--- src/rtl/awgn_pkg.sv ---
// Shared definitions for the AWGN link blocks: sample width, BER
// measurement state encoding and QPSK bit ordering.
package awgn_pkg;

  localparam int BI = 24;

  typedef enum logic [1:0] {
    IDLE = 2'd0,
    RUN  = 2'd1,
    DONE = 2'd2
  } ber_state_t;

  // Position of each rail inside a 2-bit QPSK symbol.
  localparam int QPSK_I_BIT = 0;
  localparam int QPSK_Q_BIT = 1;

endpackage

--- src/rtl/qpsk_slicer_ber_if.sv ---
// Data-path bundle of the QPSK slicer / BER counter.
//
// Handshake rules: a reference pair is taken on a rising edge where
// ref_valid=1 and ref_ready=1; ref_valid while ref_ready=0 loses the pair.
// sample_valid has no back-pressure: the sample is consumed or discarded on
// the edge it is presented. dec_valid is a one-cycle pulse qualifying
// dec_bits and is never stalled.
interface qpsk_slicer_ber_if #(
  parameter int BI = awgn_pkg::BI
);
  logic                 ref_valid;
  logic [1:0]           ref_bits;
  logic                 ref_ready;
  logic                 sample_valid;
  logic signed [BI-1:0] y_real;
  logic signed [BI-1:0] y_imag;
  logic                 dec_valid;
  logic [1:0]           dec_bits;

  modport master (
    output ref_valid, ref_bits, sample_valid, y_real, y_imag,
    input  ref_ready, dec_valid, dec_bits
  );

  modport slave (
    input  ref_valid, ref_bits, sample_valid, y_real, y_imag,
    output ref_ready, dec_valid, dec_bits
  );
endinterface

--- src/rtl/qpsk_slicer_ber_ref_bit_fifo.sv ---
// Synchronous FIFO for transmitted reference bit pairs. No bypass: a word
// pushed on an edge is only readable after that edge.
module ref_bit_fifo #(
  parameter int DEPTH = 16,
  localparam int AW   = $clog2(DEPTH)
) (
  input  logic        clk,
  input  logic        reset,
  input  logic        push,
  input  logic [1:0]  push_data,
  input  logic        pop,
  output logic [1:0]  pop_data,
  output logic        full,
  output logic        empty,
  output logic [AW:0] count
);
  localparam logic [AW:0] DEPTH_C = (AW+1)'(DEPTH);

  logic [1:0]    mem [DEPTH];
  logic [AW-1:0] wr_ptr;
  logic [AW-1:0] rd_ptr;
  logic          do_push;
  logic          do_pop;

  assign full     = (count == DEPTH_C);
  assign empty    = (count == '0);
  assign do_push  = push && !full;
  assign do_pop   = pop && !empty;
  assign pop_data = mem[rd_ptr];

  // Pointer and occupancy bookkeeping; pointers wrap naturally.
  always_ff @(posedge clk) begin
    if (!reset) begin
      wr_ptr <= '0;
      rd_ptr <= '0;
      count  <= '0;
    end else begin
      if (do_push) wr_ptr <= wr_ptr + AW'(1);
      if (do_pop)  rd_ptr <= rd_ptr + AW'(1);
      case ({do_push, do_pop})
        2'b10:   count <= count + (AW+1)'(1);
        2'b01:   count <= count - (AW+1)'(1);
        default: count <= count;
      endcase
    end
  end

  // Storage write.
  always_ff @(posedge clk) begin
    if (do_push) mem[wr_ptr] <= push_data;
  end
endmodule

--- src/rtl/qpsk_slicer_ber.sv ---
// Hard-decision QPSK slicer with bit-error counting over one measurement
// run of NUM_SYMBOLS symbols. Reference bits are queued ahead of samples.
module qpsk_slicer_ber
  import awgn_pkg::*;
#(
  parameter int NUM_SYMBOLS = 320000,
  parameter int FIFO_DEPTH  = 16,
  parameter int CNT_W       = 32
) (
  input  logic               clk,
  input  logic               reset,
  input  logic               start,
  qpsk_slicer_ber_if.slave   bus,
  output logic [CNT_W-1:0]   sym_count,
  output logic [CNT_W-1:0]   err_count,
  output logic               busy,
  output logic               done,
  output logic               underflow,
  output logic               overflow,
  output ber_state_t         state_dbg
);
  localparam int               FAW       = $clog2(FIFO_DEPTH);
  localparam logic [FAW:0]     DEPTH_C   = (FAW+1)'(FIFO_DEPTH);
  localparam logic [CNT_W-1:0] NUM_SYM_C = CNT_W'(NUM_SYMBOLS);
  localparam logic [CNT_W-1:0] ERR_MAX   = '1;

  ber_state_t     state_q, state_d;
  logic           fifo_full, fifo_empty;
  logic [1:0]     fifo_head;
  logic [FAW:0]   fifo_count;
  logic           run_start, accept, take, starve, push_drop;
  logic [1:0]     sliced, err_bits, err_inc;
  logic [CNT_W:0] err_sum;
  logic [CNT_W-1:0] sym_next;
  logic           dec_valid_q;
  logic [1:0]     dec_bits_q;

  ref_bit_fifo #(.DEPTH(FIFO_DEPTH)) u_fifo (
    .clk       (clk),
    .reset     (reset),
    .push      (bus.ref_valid),
    .push_data (bus.ref_bits),
    .pop       (take),
    .pop_data  (fifo_head),
    .full      (fifo_full),
    .empty     (fifo_empty),
    .count     (fifo_count)
  );

  // Negative samples decide 1; zero and positive decide 0.
  assign sliced[QPSK_I_BIT] = ($signed(bus.y_real) < 0);
  assign sliced[QPSK_Q_BIT] = ($signed(bus.y_imag) < 0);

  assign run_start = start && (state_q != RUN);
  assign accept    = (state_q == RUN) && bus.sample_valid;
  assign take      = accept && !fifo_empty;
  assign starve    = accept && fifo_empty;
  assign push_drop = bus.ref_valid && fifo_full;

  assign err_bits = sliced ^ fifo_head;
  assign err_inc  = {1'b0, err_bits[0]} + {1'b0, err_bits[1]};
  assign err_sum  = {1'b0, err_count} + (CNT_W+1)'(err_inc);
  assign sym_next = sym_count + CNT_W'(1);

  assign bus.ref_ready = (fifo_count < DEPTH_C);
  assign bus.dec_valid = dec_valid_q;
  assign bus.dec_bits  = dec_bits_q;
  assign busy          = (state_q == RUN);
  assign done          = (state_q == DONE);
  assign state_dbg     = state_q;

  // State register.
  always_ff @(posedge clk) begin
    if (!reset) state_q <= IDLE;
    else        state_q <= state_d;
  end

  // Next state: the run ends on the edge that records the last symbol.
  always_comb begin
    state_d = state_q;
    case (state_q)
      IDLE:    if (start) state_d = RUN;
      RUN:     if (take && (sym_next == NUM_SYM_C)) state_d = DONE;
      DONE:    if (start) state_d = RUN;
      default: state_d = IDLE;
    endcase
  end

  // Decision output, counters and sticky flags; a flag raised on the
  // start edge survives the clear.
  always_ff @(posedge clk) begin
    if (!reset) begin
      dec_valid_q <= 1'b0;
      dec_bits_q  <= '0;
      sym_count   <= '0;
      err_count   <= '0;
      underflow   <= 1'b0;
      overflow    <= 1'b0;
    end else begin
      dec_valid_q <= take;
      if (take) dec_bits_q <= sliced;
      if (run_start) begin
        sym_count <= '0;
        err_count <= '0;
        underflow <= 1'b0;
        overflow  <= 1'b0;
      end
      if (take) begin
        sym_count <= sym_next;
        err_count <= err_sum[CNT_W] ? ERR_MAX : err_sum[CNT_W-1:0];
      end
      if (starve)    underflow <= 1'b1;
      if (push_drop) overflow  <= 1'b1;
    end
  end
endmodule

--- src/flat_wrapper.sv ---
// flat-port wrapper written by rule: the top's interface ports become plain ports
module qpsk_slicer_ber_flat import awgn_pkg::*;
#(
  parameter int NUM_SYMBOLS = 320000,
  parameter int FIFO_DEPTH  = 16,
  parameter int CNT_W       = 32
)
  (clk, reset, start, sym_count, err_count, busy, done, underflow, overflow, state_dbg, bus_ref_valid, bus_ref_bits, bus_sample_valid, bus_y_real, bus_y_imag, bus_ref_ready, bus_dec_valid, bus_dec_bits);
  qpsk_slicer_ber_if #(.BI(BI)) bus_i ();
  input  logic clk;
  input  logic reset;
  input  logic start;
  output logic [CNT_W-1:0] sym_count;
  output logic [CNT_W-1:0] err_count;
  output logic busy;
  output logic done;
  output logic underflow;
  output logic overflow;
  output ber_state_t state_dbg;
  input wire logic [$bits(bus_i.ref_valid)-1:0] bus_ref_valid;
  input wire logic [$bits(bus_i.ref_bits)-1:0] bus_ref_bits;
  input wire logic [$bits(bus_i.sample_valid)-1:0] bus_sample_valid;
  input wire logic [$bits(bus_i.y_real)-1:0] bus_y_real;
  input wire logic [$bits(bus_i.y_imag)-1:0] bus_y_imag;
  output wire logic [$bits(bus_i.ref_ready)-1:0] bus_ref_ready;
  output wire logic [$bits(bus_i.dec_valid)-1:0] bus_dec_valid;
  output wire logic [$bits(bus_i.dec_bits)-1:0] bus_dec_bits;
  assign bus_i.ref_valid = bus_ref_valid;
  assign bus_i.ref_bits = bus_ref_bits;
  assign bus_i.sample_valid = bus_sample_valid;
  assign bus_i.y_real = bus_y_real;
  assign bus_i.y_imag = bus_y_imag;
  assign bus_ref_ready = bus_i.ref_ready;
  assign bus_dec_valid = bus_i.dec_valid;
  assign bus_dec_bits = bus_i.dec_bits;
  qpsk_slicer_ber #(.NUM_SYMBOLS(NUM_SYMBOLS), .FIFO_DEPTH(FIFO_DEPTH), .CNT_W(CNT_W)) u_core (.clk(clk), .reset(reset), .start(start), .bus(bus_i), .sym_count(sym_count), .err_count(err_count), .busy(busy), .done(done), .underflow(underflow), .overflow(overflow), .state_dbg(state_dbg));
endmodule
--- config.mk ---
export PLATFORM = asap7
export DESIGN_NAME = qpsk_slicer_ber_flat
export DESIGN_NICKNAME = d
export VERILOG_FILES = /design/src/rtl/awgn_pkg.sv /design/src/rtl/qpsk_slicer_ber_if.sv /design/src/rtl/qpsk_slicer_ber_ref_bit_fifo.sv /design/src/rtl/qpsk_slicer_ber.sv /design/src/flat_wrapper.sv
export SDC_FILE = /design/constraint.sdc
export NUM_CORES = 1
export LEC_CHECK = 0
export BUFFER_PORTS_ARGS = -buffer_cell BUFx4_ASAP7_75t_R
export CORE_MARGIN = 1.2
export CORE_UTILIZATION = 43
export CORNER = BC
export DETAILED_ROUTE_END_ITERATION = 12
export GPL_TIMING_DRIVEN = 0
export PLACE_DENSITY = 0.65
export SLEW_MARGIN = 10
export SYNTH_ARGS = -nofsm -noshare
export SYNTH_HDL_FRONTEND = slang
export SYNTH_SLANG_ARGS = --single-unit
--- constraint.sdc ---
# times in ps, capacitances in fF
create_clock -name clk -period 610 [get_ports clk]
set_input_delay 61 -clock clk [delete_from_list [all_inputs] [get_ports clk]]
set_output_delay 61 -clock clk [all_outputs]
set_load 3 [all_outputs]
--- asap7_excerpts/config.mk ---
# Excerpt of asap7/config.mk
# The design's config.mk overrides what is set with ?=.
export DONT_USE_CELLS          = *x1p*_ASAP7* *xp*_ASAP7*
export DONT_USE_CELLS          += SDF* ICG*
export IO_PLACER_H             ?= M4
export IO_PLACER_V             ?= M5
export PLACE_DENSITY ?= 0.60
export MIN_ROUTING_LAYER       ?= M2
export MIN_CLK_ROUTING_LAYER   ?= M4
export MAX_ROUTING_LAYER       ?= M7
--- asap7_excerpts/tech.lef ---
# Excerpt of asap7/lef/asap7_tech_1x_201209.lef
LAYER M2
  TYPE ROUTING ;
  DIRECTION HORIZONTAL ;
  WIDTH 0.018 ;
  PITCH 0.045 0.036 ;
END M2
LAYER M3
  TYPE ROUTING ;
  DIRECTION VERTICAL ;
  PITCH 0.036 ;
  WIDTH 0.018 ;
END M3
LAYER M4
  TYPE ROUTING ;
  DIRECTION HORIZONTAL ;
  PITCH 0.048 ;
  WIDTH 0.024 ;
END M4
LAYER M5
  TYPE ROUTING ;
  DIRECTION VERTICAL ;
  PITCH 0.048 ;
  WIDTH 0.024 ;
END M5
LAYER M6
  TYPE ROUTING ;
  DIRECTION HORIZONTAL ;
  PITCH 0.064 ;
  WIDTH 0.032 ;
END M6
LAYER M7
  TYPE ROUTING ;
  DIRECTION VERTICAL ;
  PITCH 0.064 ;
  WIDTH 0.032 ;
  TYPE ROUTING ;
  DIRECTION VERTICAL ;
END M7
# Excerpt of asap7/lef/asap7sc7p5t_28_R_1x_220121a.lef
SITE asap7sc7p5t
  CLASS CORE ;
  SIZE 0.054 BY 0.270 ;
END asap7sc7p5t
--- asap7_excerpts/setRC.tcl ---
# Excerpt of asap7/setRC.tcl
# kohm/um and fF/um, for estimates until the routed wires are extracted.
set_layer_rc -layer M2 -resistance 4.62311E-02 -capacitance 1.84542E-01
set_layer_rc -layer M3 -resistance 3.63251E-02 -capacitance 1.53955E-01
set_layer_rc -layer M4 -resistance 2.03083E-02 -capacitance 1.89434E-01
set_layer_rc -layer M5 -resistance 1.93005E-02 -capacitance 1.71593E-01
set_layer_rc -layer M6 -resistance 1.18619E-02 -capacitance 1.76146E-01
set_layer_rc -layer M7 -resistance 1.25311E-02 -capacitance 1.47030E-01
set_wire_rc -signal -resistance 3.23151E-02 -capacitance 1.73323E-01
set_wire_rc -clock -resistance 5.13971E-02 -capacitance 1.44549E-01
--- asap7_excerpts/cells.lib ---
/* An excerpt, not the whole library; the values are those that the flow read. Cells: for some kinds
   of gate, the type with the most total area after synthesis of run 1. It also covers part of the
   worst setup path after layout of run 1. Some of that path's arcs have their delay table, in full.
   Of an arc's conditions, only those that set its delay on the path are kept. All files have the
   units and conditions of the first. Everything else is left out. */
/* asap7/lib/NLDM/asap7sc7p5t_AO_RVT_FF_nldm_211120.lib.gz */
library (asap7sc7p5t_AO_RVT_FF_nldm_211120) {
  delay_model : table_lookup;
  capacitive_load_unit (1,ff);
  leakage_power_unit : "1pW";
  time_unit : "1ps";
  voltage_unit : "1V";
  nom_temperature : 0;
  nom_voltage : 0.77;
  operating_conditions (PVT_0P77V_0C) {
    process : 1;
    temperature : 0;
    voltage : 0.77;
  }
  lu_table_template (delay_template_7x7_x1) {
    variable_1 : input_net_transition;
    variable_2 : total_output_net_capacitance;
  }
  cell (AO21x1_ASAP7_75t_R) {
    area : 0.08748;
    leakage_power () {
      value : 82.0151;
    }
    pin (Y) {
      direction : output;
      function : "(A1 * A2) + (B)";
      max_capacitance : 46.08;
    }
    pin (A1) {
      direction : input;
      capacitance : 0.620008;
      rise_capacitance : 0.620008;
      fall_capacitance : 0.611597;
    }
    pin (A2) {
      direction : input;
      capacitance : 0.634173;
      rise_capacitance : 0.634173;
      fall_capacitance : 0.634001;
    }
    pin (B) {
      direction : input;
      capacitance : 0.634463;
      rise_capacitance : 0.626818;
      fall_capacitance : 0.634463;
    }
  }
  cell (AO21x2_ASAP7_75t_R) {
    area : 0.10206;
    pin (Y) {
      direction : output;
      function : "(A1 * A2) + (B)";
      max_capacitance : 92.16;
      timing () {
        related_pin : "B";
        timing_sense : positive_unate;
        timing_type : combinational;
        when : "(!A1 * !A2)";
        cell_rise (delay_template_7x7_x1) {
          index_1 ("5, 10, 20, 40, 80, 160, 320");
          index_2 ("1.44, 2.88, 5.76, 11.52, 23.04, 46.08, 92.16");
          values ( \
            "11.7971, 13.9988, 18.0206, 25.733, 40.9861, 71.39, 132.128", \
            "13.3246, 15.5158, 19.5575, 27.2723, 42.5269, 72.9341, 133.67", \
            "16.0023, 18.182, 22.2212, 29.9358, 45.1995, 75.6168, 136.35", \
            "19.526, 21.7425, 25.8208, 33.5652, 48.8131, 79.2681, 140.009", \
            "24.0443, 26.4406, 30.4783, 38.1652, 53.4504, 83.9902, 144.731", \
            "29.5855, 32.0948, 36.2775, 43.9737, 59.2166, 89.6221, 150.471", \
            "35.5849, 38.4945, 42.9844, 50.7711, 65.9187, 96.4542, 157.098" \
          );
        }
      }
    }
    pin (A1) {
      direction : input;
      capacitance : 0.619635;
      rise_capacitance : 0.619635;
      fall_capacitance : 0.612907;
    }
    pin (A2) {
      direction : input;
      capacitance : 0.635558;
      rise_capacitance : 0.635482;
      fall_capacitance : 0.635558;
    }
    pin (B) {
      direction : input;
      capacitance : 0.635811;
      rise_capacitance : 0.628616;
      fall_capacitance : 0.635811;
    }
  }
}
/* asap7/lib/NLDM/asap7sc7p5t_INVBUF_RVT_FF_nldm_220122.lib.gz */
library (asap7sc7p5t_INVBUF_RVT_FF_nldm_211120) {
  lu_table_template (delay_template_7x7_x1) {
    variable_1 : input_net_transition;
    variable_2 : total_output_net_capacitance;
  }
  cell (BUFx6f_ASAP7_75t_R) {
    area : 0.1458;
    pin (Y) {
      direction : output;
      function : "A";
      max_capacitance : 184.32;
      timing () {
        related_pin : "A";
        timing_sense : positive_unate;
        timing_type : combinational;
        cell_fall (delay_template_7x7_x1) {
          index_1 ("5, 10, 20, 40, 80, 160, 320");
          index_2 ("2.88, 5.76, 11.52, 23.04, 46.08, 92.16, 184.32");
          values ( \
            "11.6621, 13.293, 16.0337, 20.8956, 30.1405, 48.369, 84.7359", \
            "13.3651, 14.9841, 17.745, 22.5971, 31.841, 50.0699, 86.4332", \
            "16.4406, 18.0847, 20.795, 25.6444, 34.9128, 53.1437, 89.5148", \
            "20.8547, 22.59, 25.426, 30.38, 39.6808, 57.9089, 94.2168", \
            "27.0463, 28.9333, 31.9833, 37.1106, 46.4456, 64.7215, 101.006", \
            "35.7222, 37.8226, 41.1084, 46.4533, 55.8543, 74.0139, 110.301", \
            "48.2373, 50.5824, 54.2681, 60.1279, 69.7688, 87.9994, 124.265" \
          );
        }
      }
    }
    pin (A) {
      direction : input;
      capacitance : 1.33316;
      rise_capacitance : 1.33316;
      fall_capacitance : 1.32962;
    }
  }
  cell (INVx1_ASAP7_75t_R) {
    area : 0.04374;
    leakage_power () {
      value : 32.6162;
    }
    pin (Y) {
      direction : output;
      function : "!A";
      max_capacitance : 46.08;
    }
    pin (A) {
      direction : input;
      capacitance : 0.683716;
      rise_capacitance : 0.683678;
      fall_capacitance : 0.683716;
    }
  }
}
/* asap7/lib/NLDM/asap7sc7p5t_OA_RVT_FF_nldm_211120.lib.gz */
library (asap7sc7p5t_OA_RVT_FF_nldm_211120) {
  cell (OA21x2_ASAP7_75t_R) {
    area : 0.10206;
    leakage_power () {
      value : 118.393;
    }
    pin (Y) {
      direction : output;
      function : "(A1 * B) + (A2 * B)";
      max_capacitance : 92.16;
    }
    pin (A1) {
      direction : input;
      capacitance : 0.618357;
      rise_capacitance : 0.61012;
      fall_capacitance : 0.618357;
    }
    pin (A2) {
      direction : input;
      capacitance : 0.64849;
      rise_capacitance : 0.64849;
      fall_capacitance : 0.648421;
    }
    pin (B) {
      direction : input;
      capacitance : 0.636321;
      rise_capacitance : 0.636321;
      fall_capacitance : 0.629252;
    }
  }
}
/* asap7/lib/NLDM/asap7sc7p5t_SIMPLE_RVT_FF_nldm_211120.lib.gz */
library (asap7sc7p5t_SIMPLE_RVT_FF_nldm_250407) {
  cell (NOR2x1_ASAP7_75t_R) {
    area : 0.08748;
    cell_leakage_power : 45.8729;
    leakage_power () {
      value : 45.8729;
    }
    pin (Y) {
      direction : output;
      function : "(!A * !B)";
      max_capacitance : 46.08;
    }
    pin (A) {
      direction : input;
      capacitance : 1.08944;
      rise_capacitance : 1.05275;
      fall_capacitance : 1.08944;
    }
    pin (B) {
      direction : input;
      capacitance : 1.10419;
      rise_capacitance : 1.10419;
      fall_capacitance : 1.10223;
    }
  }
}
/* asap7/lib/NLDM/asap7sc7p5t_SEQ_RVT_FF_nldm_220123.lib */
library (asap7sc7p5t_SEQ_RVT_FF_nldm_220123) {
  lu_table_template (delay_template_7x7) {
    variable_1 : input_net_transition;
    variable_2 : total_output_net_capacitance;
  }
  cell (DFFHQNx1_ASAP7_75t_R) {
    area : 0.2916;
    leakage_power () {
      value : 150.698;
    }
    pin (QN) {
      direction : output;
      function : "IQN";
      max_capacitance : 46.08;
      timing () {
        related_pin : "CLK";
        timing_sense : non_unate;
        timing_type : rising_edge;
        cell_rise (delay_template_7x7) {
          index_1 ("5, 10, 20, 40, 80, 160, 320");
          index_2 ("0.72, 1.44, 2.88, 5.76, 11.52, 23.04, 46.08");
          values ( \
            "33.7549, 37.0862, 42.5329, 51.6495, 67.6078, 98.0141, 158.312", \
            "35.3278, 38.6193, 44.0722, 53.2093, 69.1807, 99.5755, 159.863", \
            "37.8917, 41.225, 46.6707, 55.7888, 71.7458, 102.15, 162.447", \
            "41.5975, 44.9369, 50.3807, 59.4977, 75.4545, 105.863, 166.15", \
            "46.4214, 49.7606, 55.2055, 64.3239, 80.2705, 110.691, 170.977", \
            "52.6827, 56.0193, 61.4665, 70.5944, 86.5556, 116.977, 177.287", \
            "60.1412, 63.481, 68.9239, 78.0464, 94.0076, 124.42, 184.711" \
          );
        }
      }
    }
    pin (CLK) {
      direction : input;
      capacitance : 0.52201;
      rise_capacitance : 0.517449;
      fall_capacitance : 0.52201;
    }
    pin (D) {
      direction : input;
      capacitance : 0.62135;
      rise_capacitance : 0.62135;
      fall_capacitance : 0.619256;
    }
    ff (IQN,IQNN) {
      clocked_on : "CLK";
      next_state : "!D";
    }
  }
}
Cells and area after synthesis of run 1, for the excerpt's cell types
cells by type
  cell type                      number  area (µm²)
  DFFHQNx1                       120     34.992
  AO21x1                         91      7.961
  OA21x2                         53      5.409
  NOR2x1                         61      5.336
  INVx1                          108     4.724
  AO21x2                         2       0.204
  BUFx6f                         1       0.146
  types not in the excerpt (26)  377     38.827
  total                          813     97.599

Worst setup path after layout of run 1, arc by arc
With extracted wires. A load is pins plus wire; the timer also models wire resistance, so a delay can differ from the table's value at that load.

start of the path
  path type = register -> register
  clock arrival at the launching flip-flop = 61.0 ps

arcs
  cell type  arc      transitions  input wire delay (ps)  slew at the input (ps)  output load (fF)  cell delay (ps)
  DFFHQNx1   CLK->QN  rise->rise   0.0                    11.2                    2.74              43.7
  BUFx2      A->Y     rise->rise   0.3                    25.4                    11.05             31.0
  INVx1      A->Y     rise->fall   1.6                    37.9                    2.53              16.8
  OA211x2    C->Y     fall->fall   0.2                    21.5                    0.69              30.9
  AO21x1     B->Y     fall->fall   0.1                    9.2                     1.04              16.9
  OA211x2    A2->Y    fall->fall   0.1                    9.0                     0.77              22.0
  AO21x1     B->Y     fall->fall   0.1                    9.4                     1.00              16.8
  XNOR2x2    B->Y     fall->fall   0.1                    8.8                     2.38              21.0
  FAx1       B->CON   fall->rise   0.2                    11.1                    2.46              25.8
  INVx1      A->Y     rise->fall   0.2                    43.7                    2.03              15.7
  OR5x1      D->Y     fall->fall   0.1                    20.3                    5.25              48.4
  OR5x1      D->Y     fall->fall   1.1                    36.4                    3.68              46.1
  BUFx6f     A->Y     fall->fall   1.0                    28.5                    10.13             21.1
  OR5x1      E->Y     fall->fall   0.3                    14.2                    5.73              49.1
  OR4x1      D->Y     fall->fall   1.2                    38.5                    1.18              31.8
  AOI21x1    A2->Y    fall->rise   0.1                    12.8                    0.69              9.2
  AO21x2     B->Y     rise->rise   0.1                    16.3                    0.68              13.9

end of the path
  data arrival time = 527.7 ps
  data required time = 663.1 ps
  setup slack = 135.4 ps

==> impl_summary.txt, run 1 <==
----------------------------------------------------
[Drt]
  Mean routed wirelength per cell ... 2.20 µm
  Initial DRC Count ... ~150
  Detailed Route WL ... 2280 µm
  DRC violations left ... 0
  Routed vias/inst ... 7.42
  Total via count after detailed routing ... 7692
  Remaining antenna violation count ... 0
  Detailed Routing Iterations Pass 1 ... 3

[STA]
  Total negative slack ... 0 ps
  Fmax achieved ... roughly 2100 MHz
  Count of endpoints failing setup in the final report ... 0
  Unrepaired setup endpoints after global routing ... false
  Setup skew after layout ... ~4.6 ps
  Hold Fails Final Rpt ... 0
  Final max-slew violation count ... 0
  Hold slack ... 21.8 ps
  Period utilisation layout ... 77.8%
  Worst Max-Slew Pin Slew ... 57.6 ps
  Time the final worst path needs with I/O delays and setup ... 475 ps
  Relative slew slack ... 82.0%

[Synthesis]
  Main area contributors after synthesis ... DFFHQNx1_ASAP7_75t_R (36%), AO21x1_ASAP7_75t_R (8.2%), OA21x2_ASAP7_75t_R (5.5%)
  Synthesized Nets ... 871
  Register area share after synthesis ... 35.9%
  Synthesized area per cell ... 0.120 µm²
  Leading area contributor after synthesis ... DFFHQNx1_ASAP7_75t_R
  Post-Synthesis Cell Area ... 97.6 µm²
  Most used standard cells in the synthesized netlist ... DFFHQNx1_ASAP7_75t_R (120), INVx1_ASAP7_75t_R (108), AO21x1_ASAP7_75t_R (91), NOR2x1_ASAP7_75t_R (61), OA21x2_ASAP7_75t_R (53)
  Post-synth top area share ... between 30% and 40%
  Distinct cell type count of the synthesized netlist ... 33
  #FFs+latches synth ... 120
  Dominant register cell in the synthesized netlist ... DFFHQNx1_ASAP7_75t_R
  Synth async-reset ratio ... 0%
  Warnings, synthesis ... 1
  Gate count of the mapped netlist ... around 800
  Most numerous cell in the Yosys netlist ... DFFHQNx1_ASAP7_75t_R

[Cells and area]
  Count of antenna diodes in the layout ... 0
  Fraction of layout instances using a drive strength above 1 ... 33.9%
  Layout Area Growth over Synthesis ... 19.4%
  Number of nets in the layout ... 972
  Fillcell total ... 1165

[GRT]
  Remaining global-route overflow ... 0
  Maximum number of pins on one net before global-route repair ... 17
  Via count of the first global-routing pass ... between 6000 and 7000
  Wire length of the first global-routing pass ... between 3000 and 4000 µm
  Overall fraction of global-route tracks in use ... 8.96%

[Die]
  Die width ... 17.5 µm
  IO Pins ... 129
  Total number of placement rows ... 55
  Initial Utilization ... a little over two fifths
  Core Region ... between 200 and 250 µm²
  Die Ht ... 17.5 µm
  Die footprint ... 305 µm²

[Worst hold path]
  Hold Path Class ... in2reg

[Clock tree]
  # Post-CTS Setup Buffers ... 0
  H-tree levels ... 4
  Max Buffers Root-to-Sink ... 2
  CTS tree ... done
  Clock sink count ... 120
  Hold Buf Count CTS ... 0
  Clk Latency, worst-skew pair ... between 60 and 70 ps
  Inserted Clock Buffers ... 17
  Resize count post-CTS ... 0
  Clock input transition at the sequential cells of the worst setup and hold paths ... 14 ps
  Cell at the root of the clock tree ... BUFx4_ASAP7_75t_R

[Setup path]
  Critical path class ... reg2reg
  Worst endpoint required time ... 663 ps
  Type of origin of the critical path ... flop
  Arrival time reported for the critical path endpoint ... 528 ps
  Endpoint type of the worst setup path ... flop
  Critical-path maximum fanout ... 10

[Power and ir drop]
  Pwr per Cell Area ... 7870 nW/µm²
  Static power due to leakage ... 79.7 nW
  IR Drop Worst-Case VDD ... 2.85 mV

[Placement]
  Port Buffer Count ... just over 80
  Gp weighted congestion ... around 0.58
  HPWL after DPL ... approximately 1700 µm

[Job]
  Max-cap viol count ... 0

[Outcome]
  Outcome ... completed

----------------------------------------------------
-- through the flow --
| stage | setup slack [ps] | power [W] | cells | area [µm²] | utilization (%) |
|---|---|---|---|---|---|
| finish | 135 | 0.000917 | 1037 | 117 | 52.3 |
| global route | 127 | 0.000937 | 1037 | 117 | 52.3 |
| CTS | 139 | 0.000920 | 1037 | 117 | 52.3 |
| detailed placement | 135 | 0.000462 | 1005 | 109 | 49.0 |
| global placement | 135 | 0.000462 | 1005 | 109 | 49.0 |
| floorplan | 171 | 0.000443 | 813 | 97.6 | - |
-- power breakdown --
part           internal (W)  switching, W
Combinational     0.0000580     0.0000580
Clock              0.000320      0.000144
Sequential         0.000324     0.0000137
-- cells by family (layout without fill, tap and decap cells) --
logic type	after synthesis	in the layout	share of synthesized area, %
simple gates	282	282	26.6
compound gates	238	238	25.6
buf+inv	151	265	8.11
flops	120	120	35.9
xor+xnor	19	19	3.12
fa+ha+maj	3	3	0.627
-- cell usage in the layout, fill, tap and decap left out, drive strengths merged, types with 20 or more instances in the layout --
master / n
INV: 114
AND3: 22
OA211: 23
AO21: 93
OR3: 49
OR4: 31
DFFHQN: 120
OR2: 20
NOR2: 61
BUF: 150
OAI21: 21
OA21: 53
NAND2: 35
AND2: 37
-- state kept, by name, indices dropped and copies added, names as in the netlist, named ones only --
register and flops:
u_core.err_count 32, u_core.sym_count 32, u_core.u_fifo.rd_ptr 4, u_core.state_dbg 2
u_core.overflow 1, u_core.underflow 1, u_core.u_fifo.mem 32, u_core.bus.dec_bits 2
u_core.u_fifo.wr_ptr 4, u_core.bus.dec_valid 1, u_core.u_fifo.count 5
-- critical path, stage by stage (launching register included) --
cell                  delay [ps]
DFFHQNx1_ASAP7_75t_R          44
BUFx2_ASAP7_75t_R             31
INVx1_ASAP7_75t_R             17
OA211x2_ASAP7_75t_R           31
AO21x1_ASAP7_75t_R            17
OA211x2_ASAP7_75t_R           22
AO21x1_ASAP7_75t_R            17
XNOR2x2_ASAP7_75t_R           21
FAx1_ASAP7_75t_R              26
INVx1_ASAP7_75t_R             16
OR5x1_ASAP7_75t_R             48
OR5x1_ASAP7_75t_R             46
BUFx6f_ASAP7_75t_R            21
OR5x1_ASAP7_75t_R             49
OR4x1_ASAP7_75t_R             32
AOI21x1_ASAP7_75t_R            9
AO21x2_ASAP7_75t_R            14
-- worst paths after layout --
check | from | to | slack [ps] | cells after the start
setup / recovery | flop | u_core.err_count[22]$_SDFFE_PN0P_ | 135 | 16
hold / removal | bus_ref_bits[1] | u_core.u_fifo.mem[4][1]$_DFFE_PP_ | 22 | 2
setup reg to reg | flop | u_core.err_count[22]$_SDFFE_PN0P_ | 135 | 16
hold reg to reg | u_core.err_count[9]$_SDFFE_PN0P_ | u_core.err_count[9]$_SDFFE_PN0P_ | 42 | 1
-- area by class of cell --
class	instances	area (µm²)	area share (%)
Multi-Input combinational cell	542	54.7	46.9
Sequential cell	120	35.0	30.0
Timing Repair Buffer	82	8.37	7.18
Clock buffer	26	6.62	5.68
Inverter	109	4.78	4.10
Tap cell	110	3.21	2.75
Buffer	42	3.13	2.69
Clock inverter	6	0.773	0.663
-- metal layers --
metal	track usage, %	part of all wire [%]	up-vias	routed length (µm)
M7	0	0	-	0
M6	0	0	0	0
M5	1.82	1.8	2	41
M4	2.64	8.5	66	194
M3	18.1	48	453	1100
M2	20.9	41	4166	936
M1	-	-	3005	-
Power figures use the tool's default switching activity.
==> run 2: changes to the inputs <==
==> constraint.sdc (replaced) <==
# times in ps, capacitances in fF
create_clock -name clk -period 450 [get_ports clk]
set_input_delay 45 -clock clk [delete_from_list [all_inputs] [get_ports clk]]
set_output_delay 45 -clock clk [all_outputs]
set_load 3 [all_outputs]
==> run 2 against run 1 <==
  * Clock power up 36%
  * Final cell count is 0.87% higher
  * Register-to-register slack got worse by 130 ps
  * Routed wire length up 0.31%
  * First-iteration DRC count decreased by 0.67%
  * Sequential share of layout area fell by 0.22 points
  * Clock skew is 0.33 ps higher
  * Largest power group unchanged
==> impl_summary.txt, run 2 (synthesis results as in run 1) <==
----------------------------------------------------
[Clock tree]
  Cell at the root of the clock tree ... BUFx4_ASAP7_75t_R (unchanged)
  H-tree levels ... 4 (unchanged)
  Max Buffers Root-to-Sink ... 2 (unchanged)
  Clock sink count ... 120 (unchanged)
  Clk Latency, worst-skew pair ... 63 ps (about the same)
  Clock input transition at the sequential cells of the worst setup and hold paths ... 14 ps (about the same)
  Hold Buf Count CTS ... 0 (unchanged)
  CTS tree ... done (unchanged)
  Inserted Clock Buffers ... 17 (unchanged)

[Die]
  Die footprint ... 305 µm² (unchanged)
  Die Ht ... 17.5 µm (unchanged)
  Die width ... 17.5 µm (unchanged)
  IO Pins ... 129 (unchanged)
  Initial Utilization ... 43.8% (unchanged)
  Core Region ... 223 µm² (unchanged)
  Total number of placement rows ... 55 (unchanged)

[Power and ir drop]
  Pwr per Cell Area ... 10600 nW/µm² (was 7870 nW/µm²)
  Static power due to leakage ... 81.1 nW (was 79.7 nW)
  IR Drop Worst-Case VDD ... 3.86 mV (was 2.85 mV)

[STA]
  Worst Max-Slew Pin Slew ... 57.2 ps (was 57.6 ps)
  Time the final worst path needs with I/O delays and setup ... 443 ps (was 475 ps)
  Final max-slew violation count ... 0 (unchanged)
  Hold Fails Final Rpt ... 0 (unchanged)
  Unrepaired setup endpoints after global routing ... false (unchanged)
  Count of endpoints failing setup in the final report ... 0 (unchanged)
  Setup skew after layout ... 4.93 ps (was 4.60 ps)
  Total negative slack ... 0 ps (unchanged)
  Period utilisation layout ... 98.4% (was 77.8%)
  Fmax achieved ... 2260 MHz (was 2110 MHz)
  Relative slew slack ... 82.1% (was 82.0%)
  Hold slack ... 5.54 ps (was 21.8 ps)

[Setup path]
  Critical path class ... reg2reg (unchanged)
  Register-to-register path setup slack ... 7 ps (was 135 ps)
  Type of origin of the critical path ... flop (unchanged)
  Arrival time reported for the critical path endpoint ... 496 ps (was 528 ps)
  Worst endpoint required time ... 503 ps (was 663 ps)
  Critical-path maximum fanout ... 9 (was 10)
  Endpoint type of the worst setup path ... flop (unchanged)

[GRT]
  Maximum number of pins on one net before global-route repair ... 17 (unchanged)
  Remaining global-route overflow ... 0 (unchanged)
  Wire length of the first global-routing pass ... 3490 µm (was 3470 µm)
  Overall fraction of global-route tracks in use ... 9.00% (was 8.96%)
  Via count of the first global-routing pass ... 6886 (was 6850)

[Drt]
  Initial DRC Count ... 148 (was 149)
  WL M4 ... 188 µm (was 194 µm)
  Detailed Routing Iterations Pass 1 ... 3 (unchanged)
  Total via count after detailed routing ... 7710 (was 7692)
  Amount of wire on M3 after detailed routing ... 1120 µm (was 1100 µm)
  Wire length on M2 ... 935 µm (was 936 µm)
  Mean routed wirelength per cell ... 2.18 µm (was 2.20 µm)
  DRC violations left ... 0 (unchanged)
  Remaining antenna violation count ... 0 (unchanged)
  Routed vias/inst ... 7.37 (was 7.42)
  Detailed Route WL ... 2280 µm (about the same)

[Cells and area]
  Most common library cell in the layout ignoring fill and taps ... DFFHQNx1_ASAP7_75t_R (unchanged)
  Number of nets in the layout ... 981 (was 972)
  Layout Area Growth over Synthesis ... 20.3% (was 19.4%)
  Count of antenna diodes in the layout ... 0 (unchanged)
  Largest registers ... u_core.err_count x32, u_core.sym_count x32, u_core.u_fifo.mem x32 (unchanged)
  Fillcell total ... 1162 (was 1165)
  Most frequent cells in the layout ... DFFHQNx1_ASAP7_75t_R (120), INVx1_ASAP7_75t_R (108), AO21x1_ASAP7_75t_R (91) (unchanged)
  Fraction of layout instances using a drive strength above 1 ... 34.5% (was 33.9%)

[Placement]
  HPWL after DPL ... 1680 µm (unchanged)
  Gp weighted congestion ... 0.578 (unchanged)
  Port Buffer Count ... 82 (unchanged)

[Job]
  Max-cap viol count ... 0 (unchanged)

[Worst hold path]
  Hold Path Class ... in2reg (unchanged)

[Outcome]
  Outcome ... completed (unchanged)

----------------------------------------------------
run 2: report_power, final:
part	leakage [nW]	total, W	switching, W	internal, W
clock	6.97	0.000629	0.000195	0.000434
combinational	55.4	0.000163	0.0000800	0.0000833
sequential	18.8	0.000457	0.0000186	0.000439
run 2: critical path: stages, from the launching register on:
cell and delay, ps:
DFFHQNx1_ASAP7_75t_R 45, BUFx6f_ASAP7_75t_R 20, INVx1_ASAP7_75t_R 11, OA211x2_ASAP7_75t_R 29, AO21x1_ASAP7_75t_R 17, OA211x2_ASAP7_75t_R 22
AO21x1_ASAP7_75t_R 17, XNOR2x2_ASAP7_75t_R 21, FAx1_ASAP7_75t_R 23, INVx1_ASAP7_75t_R 15, OR5x1_ASAP7_75t_R 47, OR5x1_ASAP7_75t_R 46
BUFx6f_ASAP7_75t_R 18, OR5x1_ASAP7_75t_R 45, OR4x1_ASAP7_75t_R 32, AOI21x1_ASAP7_75t_R 9, AO21x2_ASAP7_75t_R 14
run 2: worst paths after layout:
check | start | endpoint | cells past startpoint
min | bus_ref_bits[1] | u_core.u_fifo.mem[4][1]$_DFFE_PP_ | 2
max reg2reg | flop | u_core.err_count[22]$_SDFFE_PN0P_ | 16
min reg2reg | u_core.err_count[9]$_SDFFE_PN0P_ | u_core.err_count[9]$_SDFFE_PN0P_ | 1
max | flop | u_core.err_count[22]$_SDFFE_PN0P_ | 16
run 2: cell type report:
class	count	area, µm²	area share, %
plain buffers	42	3.22	2.74
clock inverters	6	0.773	0.658
well taps	110	3.21	2.73
repair buffers	91	9.16	7.80
flip-flops and latches	120	35.0	29.8
clock buffers	26	6.62	5.64
inverters	109	4.78	4.07
multi-input cells	542	54.7	46.6
run 2: what timing repair did:
item | 4_1_cts | 5_1_grt
resized for setup | 4 | 0
pin swaps | 4 | 4
setup endpoints to repair | 10 | 9
setup buffers | 5 | 4
run 2: metal layers:
metal	track usage (%)	share of wire, %	vias up
M1	-	-	3023
M2	20.9	41	4182
M3	18.3	49	445
M4	2.64	8.2	60
M5	1.82	1.8	0
M6	0	0	0
M7	0	0	-
run 2: through the flow:
step / worst slack [ps] / util, % / cells / power (W) / area, µm²
6_report: 7.07 / 52.7 / 1046 / 0.00125 / 117
5_1_grt: 0.0987 / 52.7 / 1046 / 0.00128 / 117
4_1_cts: 4.63 / 52.5 / 1042 / 0.00125 / 117
3_5_place_dp: -25.5 / 49.0 / 1005 / 0.000627 / 109
3_3_place_gp: -25.4 / 49.0 / 1005 / 0.000626 / 109
2_1_floorplan: 11.0 / - / 813 / 0.000601 / 97.6
==> run 3: changes to the inputs <==
--- a/config.mk
+++ b/config.mk
@@ -5,6 +5,7 @@
 export SDC_FILE = /design/constraint.sdc
 export NUM_CORES = 1
 export LEC_CHECK = 0
+export ABC_AREA = 1
 export BUFFER_PORTS_ARGS = -buffer_cell BUFx4_ASAP7_75t_R
 export CORE_MARGIN = 1.2
 export CORE_UTILIZATION = 43
==> run 3 against run 2 <==
  * Synthesized cell count up 11%
  * Highest routed layer unchanged
  * Via count rose by 5.4%
  * Sequential power decreased by 3%
  * Sequential cell count unchanged
==> impl_summary.txt, run 3 <==
----------------------------------------------------
[Cells and area]
  Fraction of layout instances using a drive strength above 1 ... 26.7% (was 34.5%)
  Number of nets in the layout ... 1060 (was 981)
  Count of antenna diodes in the layout ... 0 (unchanged)
  Layout Area Growth over Synthesis ... 15.9% (was 20.3%)
  Fillcell total ... 1306 (was 1162)
  Seq. cell area ... 35.0 µm² (unchanged)
  Most frequent cells in the layout ... DFFHQNx1_ASAP7_75t_R (120), INVx1_ASAP7_75t_R (116), NOR2x1_ASAP7_75t_R (112) (was DFFHQNx1_ASAP7_75t_R (120), INVx1_ASAP7_75t_R (108), AO21x1_ASAP7_75t_R (91))
  Largest registers ... u_core.err_count x32, u_core.sym_count x32, u_core.u_fifo.mem x32 (unchanged)
  Most common library cell in the layout ignoring fill and taps ... DFFHQNx1_ASAP7_75t_R (unchanged)
  Area of the multi-input gates ... 62.5 µm² (was 54.7 µm²)
  Utilization of the core after routing ... 51.0% (was 52.7%)

[GRT]
  Overall fraction of global-route tracks in use ... 9.18% (was 9.00%)
  Via count of the first global-routing pass ... 7343 (was 6886)
  Wire length of the first global-routing pass ... 3810 µm (was 3490 µm)
  Remaining global-route overflow ... 0 (unchanged)
  Maximum number of pins on one net before global-route repair ... 17 (unchanged)

[Drt]
  DRC violations left ... 0 (unchanged)
  Routed vias/inst ... 7.22 (was 7.37)
  Detailed Route WL ... 2450 µm (was 2280 µm)
  Total via count after detailed routing ... 8127 (was 7710)
  Remaining antenna violation count ... 0 (unchanged)
  Detailed Routing Iterations Pass 1 ... 4 (was 3)
  Mean routed wirelength per cell ... 2.17 µm (was 2.18 µm)
  Initial DRC Count ... 212 (was 148)

[STA]
  Relative slew slack ... 79.6% (was 82.1%)
  Unrepaired setup endpoints after global routing ... false (unchanged)
  Worst Max-Slew Pin Slew ... 65.2 ps (was 57.2 ps)
  Setup skew after layout ... 5.04 ps (was 4.93 ps)
  Total negative slack ... 0 ps (unchanged)
  Fmax achieved ... 2380 MHz (was 2260 MHz)
  Final max-slew violation count ... 0 (unchanged)
  Time the final worst path needs with I/O delays and setup ... 421 ps (was 443 ps)
  Period utilisation layout ... 93.5% (was 98.4%)
  Count of endpoints failing setup in the final report ... 0 (unchanged)
  Hold Fails Final Rpt ... 0 (unchanged)

[Setup path]
  Critical-path maximum fanout ... 10 (was 9)
  Arrival time reported for the critical path endpoint ... 472 ps (was 496 ps)
  Critical path class ... reg2reg (unchanged)
  Endpoint type of the worst setup path ... flop (unchanged)
  Type of origin of the critical path ... flop (unchanged)
  Reg2Reg Depth ... 18 (was 16)
  Worst endpoint required time ... 501 ps (was 503 ps)
  Register-to-register path setup slack ... 29 ps (was 7 ps)
  R2R Path End ... u_core.err_count[11]$_SDFFE_PN0P_ (was u_core.err_count[22]$_SDFFE_PN0P_)

[Placement]
  HPWL after DPL ... 1850 µm (was 1680 µm)
  Port Buffer Count ... 81 (was 82)
  Gp weighted congestion ... 0.568 (was 0.578)

[Power and ir drop]
  Total net switching power ... 0.000255 W (was 0.000294 W)
  Static power due to leakage ... 80.2 nW (was 81.1 nW)
  IR Drop Worst-Case VDD ... 5.03 mV (was 3.86 mV)
  Switching power as a share of total power ... 24.5% (was 23.5%)
  Pwr per Cell Area ... 8500 nW/µm² (was 10600 nW/µm²)
  Internal ... 0.000785 W (was 0.000955 W)
  Share of total power in the clock network ... 45.0% (was 50.3%)
  Combinational share of power ... 12.3% (was 13.1%)
  Part of the total power dissipated in sequential elements ... 42.7% (was 36.6%)

[Die]
  Total number of placement rows ... 57 (was 55)
  Die width ... 18.1 µm (was 17.5 µm)
  Die Ht ... 18.1 µm (was 17.5 µm)
  IO Pins ... 129 (unchanged)
  Initial Utilization ... 44.0% (was 43.8%)
  Die footprint ... 327 µm² (was 305 µm²)
  Core Region ... 240 µm² (was 223 µm²)

[Clock tree]
  Inserted Clock Buffers ... 17 (unchanged)
  Max Buffers Root-to-Sink ... 2 (unchanged)
  # Post-CTS Setup Buffers ... 0 (was 5)
  Cell at the root of the clock tree ... BUFx4_ASAP7_75t_R (unchanged)
  CTS tree ... done (unchanged)
  Clock input transition at the sequential cells of the worst setup and hold paths ... 11 ps (was 14 ps)
  Clock sink count ... 120 (unchanged)
  Clk Latency, worst-skew pair ... 63 ps (about the same)
  H-tree levels ... 4 (unchanged)

[Synthesis]
  #FFs+latches synth ... 120 (unchanged)
  Dominant register cell in the synthesized netlist ... DFFHQNx1_ASAP7_75t_R (unchanged)
  Leading area contributor after synthesis ... DFFHQNx1_ASAP7_75t_R (unchanged)
  Gate count of the mapped netlist ... 901 (was 813)
  Post-Synthesis Cell Area ... 106 µm² (was 97.6 µm²)
  Most numerous cell in the Yosys netlist ... DFFHQNx1_ASAP7_75t_R (unchanged)
  Most used standard cells in the synthesized netlist ... DFFHQNx1_ASAP7_75t_R (120), INVx1_ASAP7_75t_R (116), NOR2x1_ASAP7_75t_R (112), NAND2x1_ASAP7_75t_R (109), AO21x1_ASAP7_75t_R (98) (was DFFHQNx1_ASAP7_75t_R (120), INVx1_ASAP7_75t_R (108), AO21x1_ASAP7_75t_R (91), NOR2x1_ASAP7_75t_R (61), OA21x2_ASAP7_75t_R (53))
  Synthesized area per cell ... 0.117 µm² (was 0.120 µm²)
  Warnings, synthesis ... 1 (unchanged)
  Synth async-reset ratio ... 0% (unchanged)
  Main area contributors after synthesis ... DFFHQNx1_ASAP7_75t_R (33%), NOR2x1_ASAP7_75t_R (9.3%), NAND2x1_ASAP7_75t_R (9.0%) (was DFFHQNx1_ASAP7_75t_R (36%), AO21x1_ASAP7_75t_R (8.2%), OA21x2_ASAP7_75t_R (5.5%))
  Post-synth top area share ... 33.1% (was 35.9%)
  Distinct cell type count of the synthesized netlist ... 37 (was 33)
  Register area share after synthesis ... 33.1% (was 35.9%)
  Synthesized Nets ... 959 (was 871)

[Worst hold path]
  Beginning of the worst hold path ... bus_ref_bits[0] (was bus_ref_bits[1])
  Hold-critical path endpoint ... u_core.u_fifo.mem[2][0]$_DFFE_PP_ (was u_core.u_fifo.mem[4][1]$_DFFE_PP_)
  Hold Path Class ... in2reg (unchanged)
  Worst Hold Path Cells ... 2 (unchanged)

[Job]
  Max-cap viol count ... 0 (unchanged)

[Outcome]
  Outcome ... completed (unchanged)

----------------------------------------------------
[run 3: critical path, stage by stage, from the launching register on]
cell	delay [ps]
DFFHQNx1_ASAP7_75t_R	35
BUFx2_ASAP7_75t_R	22
INVx1_ASAP7_75t_R	20
BUFx2_ASAP7_75t_R	29
AO21x1_ASAP7_75t_R	19
AO21x1_ASAP7_75t_R	16
AO21x1_ASAP7_75t_R	15
AO21x1_ASAP7_75t_R	16
NAND2x1_ASAP7_75t_R	9
XNOR2x2_ASAP7_75t_R	28
FAx1_ASAP7_75t_R	26
AND3x1_ASAP7_75t_R	33
NAND2x2_ASAP7_75t_R	18
NOR2x2_ASAP7_75t_R	19
AND3x1_ASAP7_75t_R	21
BUFx3_ASAP7_75t_R	21
BUFx4f_ASAP7_75t_R	22
OA21x2_ASAP7_75t_R	19
OA21x2_ASAP7_75t_R	15
[run 3: power by group through the flow]
| stage | clock (W) | sequential, W | combinational [W] |
|---|---|---|---|
| after detailed placement | 0 | 0.000457 | 0.000127 |
| after CTS | 0.000472 | 0.000445 | 0.000128 |
| after global placement | 0 | 0.000457 | 0.000126 |
| final | 0.000468 | 0.000444 | 0.000128 |
| after floorplan | 0 | 0.000456 | 0.000106 |
| after global routing | 0.000486 | 0.000445 | 0.000134 |
[run 3: worst max path at each step]
stage	start	to	slack, ps	cells after the start
2_1_floorplan	flop	u_core.err_count[11]$_SDFFE_PN0P_	63	18
3_3_place_gp	flop	u_core.err_count[11]$_SDFFE_PN0P_	29	18
3_5_place_dp	flop	u_core.err_count[11]$_SDFFE_PN0P_	29	18
4_1_cts	flop	u_core.err_count[11]$_SDFFE_PN0P_	30	18
5_1_grt	flop	u_core.err_count[11]$_SDFFE_PN0P_	15	18
6_report	flop	u_core.err_count[11]$_SDFFE_PN0P_	29	18
[run 3: timing repair]
action | in CTS | in global routing
endpoints found under the hold margin | 1 | 0
hold buffers | 1 | 0
gates resized for setup | 0 | 0
[run 3: cell type report]
cell class,instances,share of cell area (%)
Multi-Input combinational cell,623,51.1
Sequential cell,120,28.6
Inverter,123,4.50
Buffer,35,2.16
Clock inverter,5,0.322
Clock buffer,24,3.84
Tap cell,114,2.72
Timing Repair Buffer,82,6.81
[run 3: cells by family after synthesis]
family | share of synthesized area (%)
AND/OR/NAND/NOR | 32.2
AO/OA/AOI/OAI | 23.8
buffers and inverters | 7.72
flip-flops | 33.1
XOR/XNOR | 2.59
adder cells (fa/ha/maj) | 0.580
[run 3: stage by stage]
step           hold WS, ps  worst slack (ps)  cells  total power, W  area (µm²)
5_1_grt               3.59              15.3   1126         0.00107         122
3_5_place_dp          35.4              28.6   1096        0.000584         117
6_report              7.15              29.3   1126         0.00104         122
4_1_cts               5.35              30.3   1126         0.00104         122
2_1_floorplan         34.0              62.6    901        0.000561         106
3_3_place_gp          35.0              29.3   1096        0.000583         117
[run 3: metal layers]
metal | track usage (%) | wire length (µm)
M2 | 23.0 | 1070
M3 | 17.4 | 1120
M4 | 2.99 | 219
M5 | 1.38 | 31
M6 | 0 | 0
M7 | 0 | 0
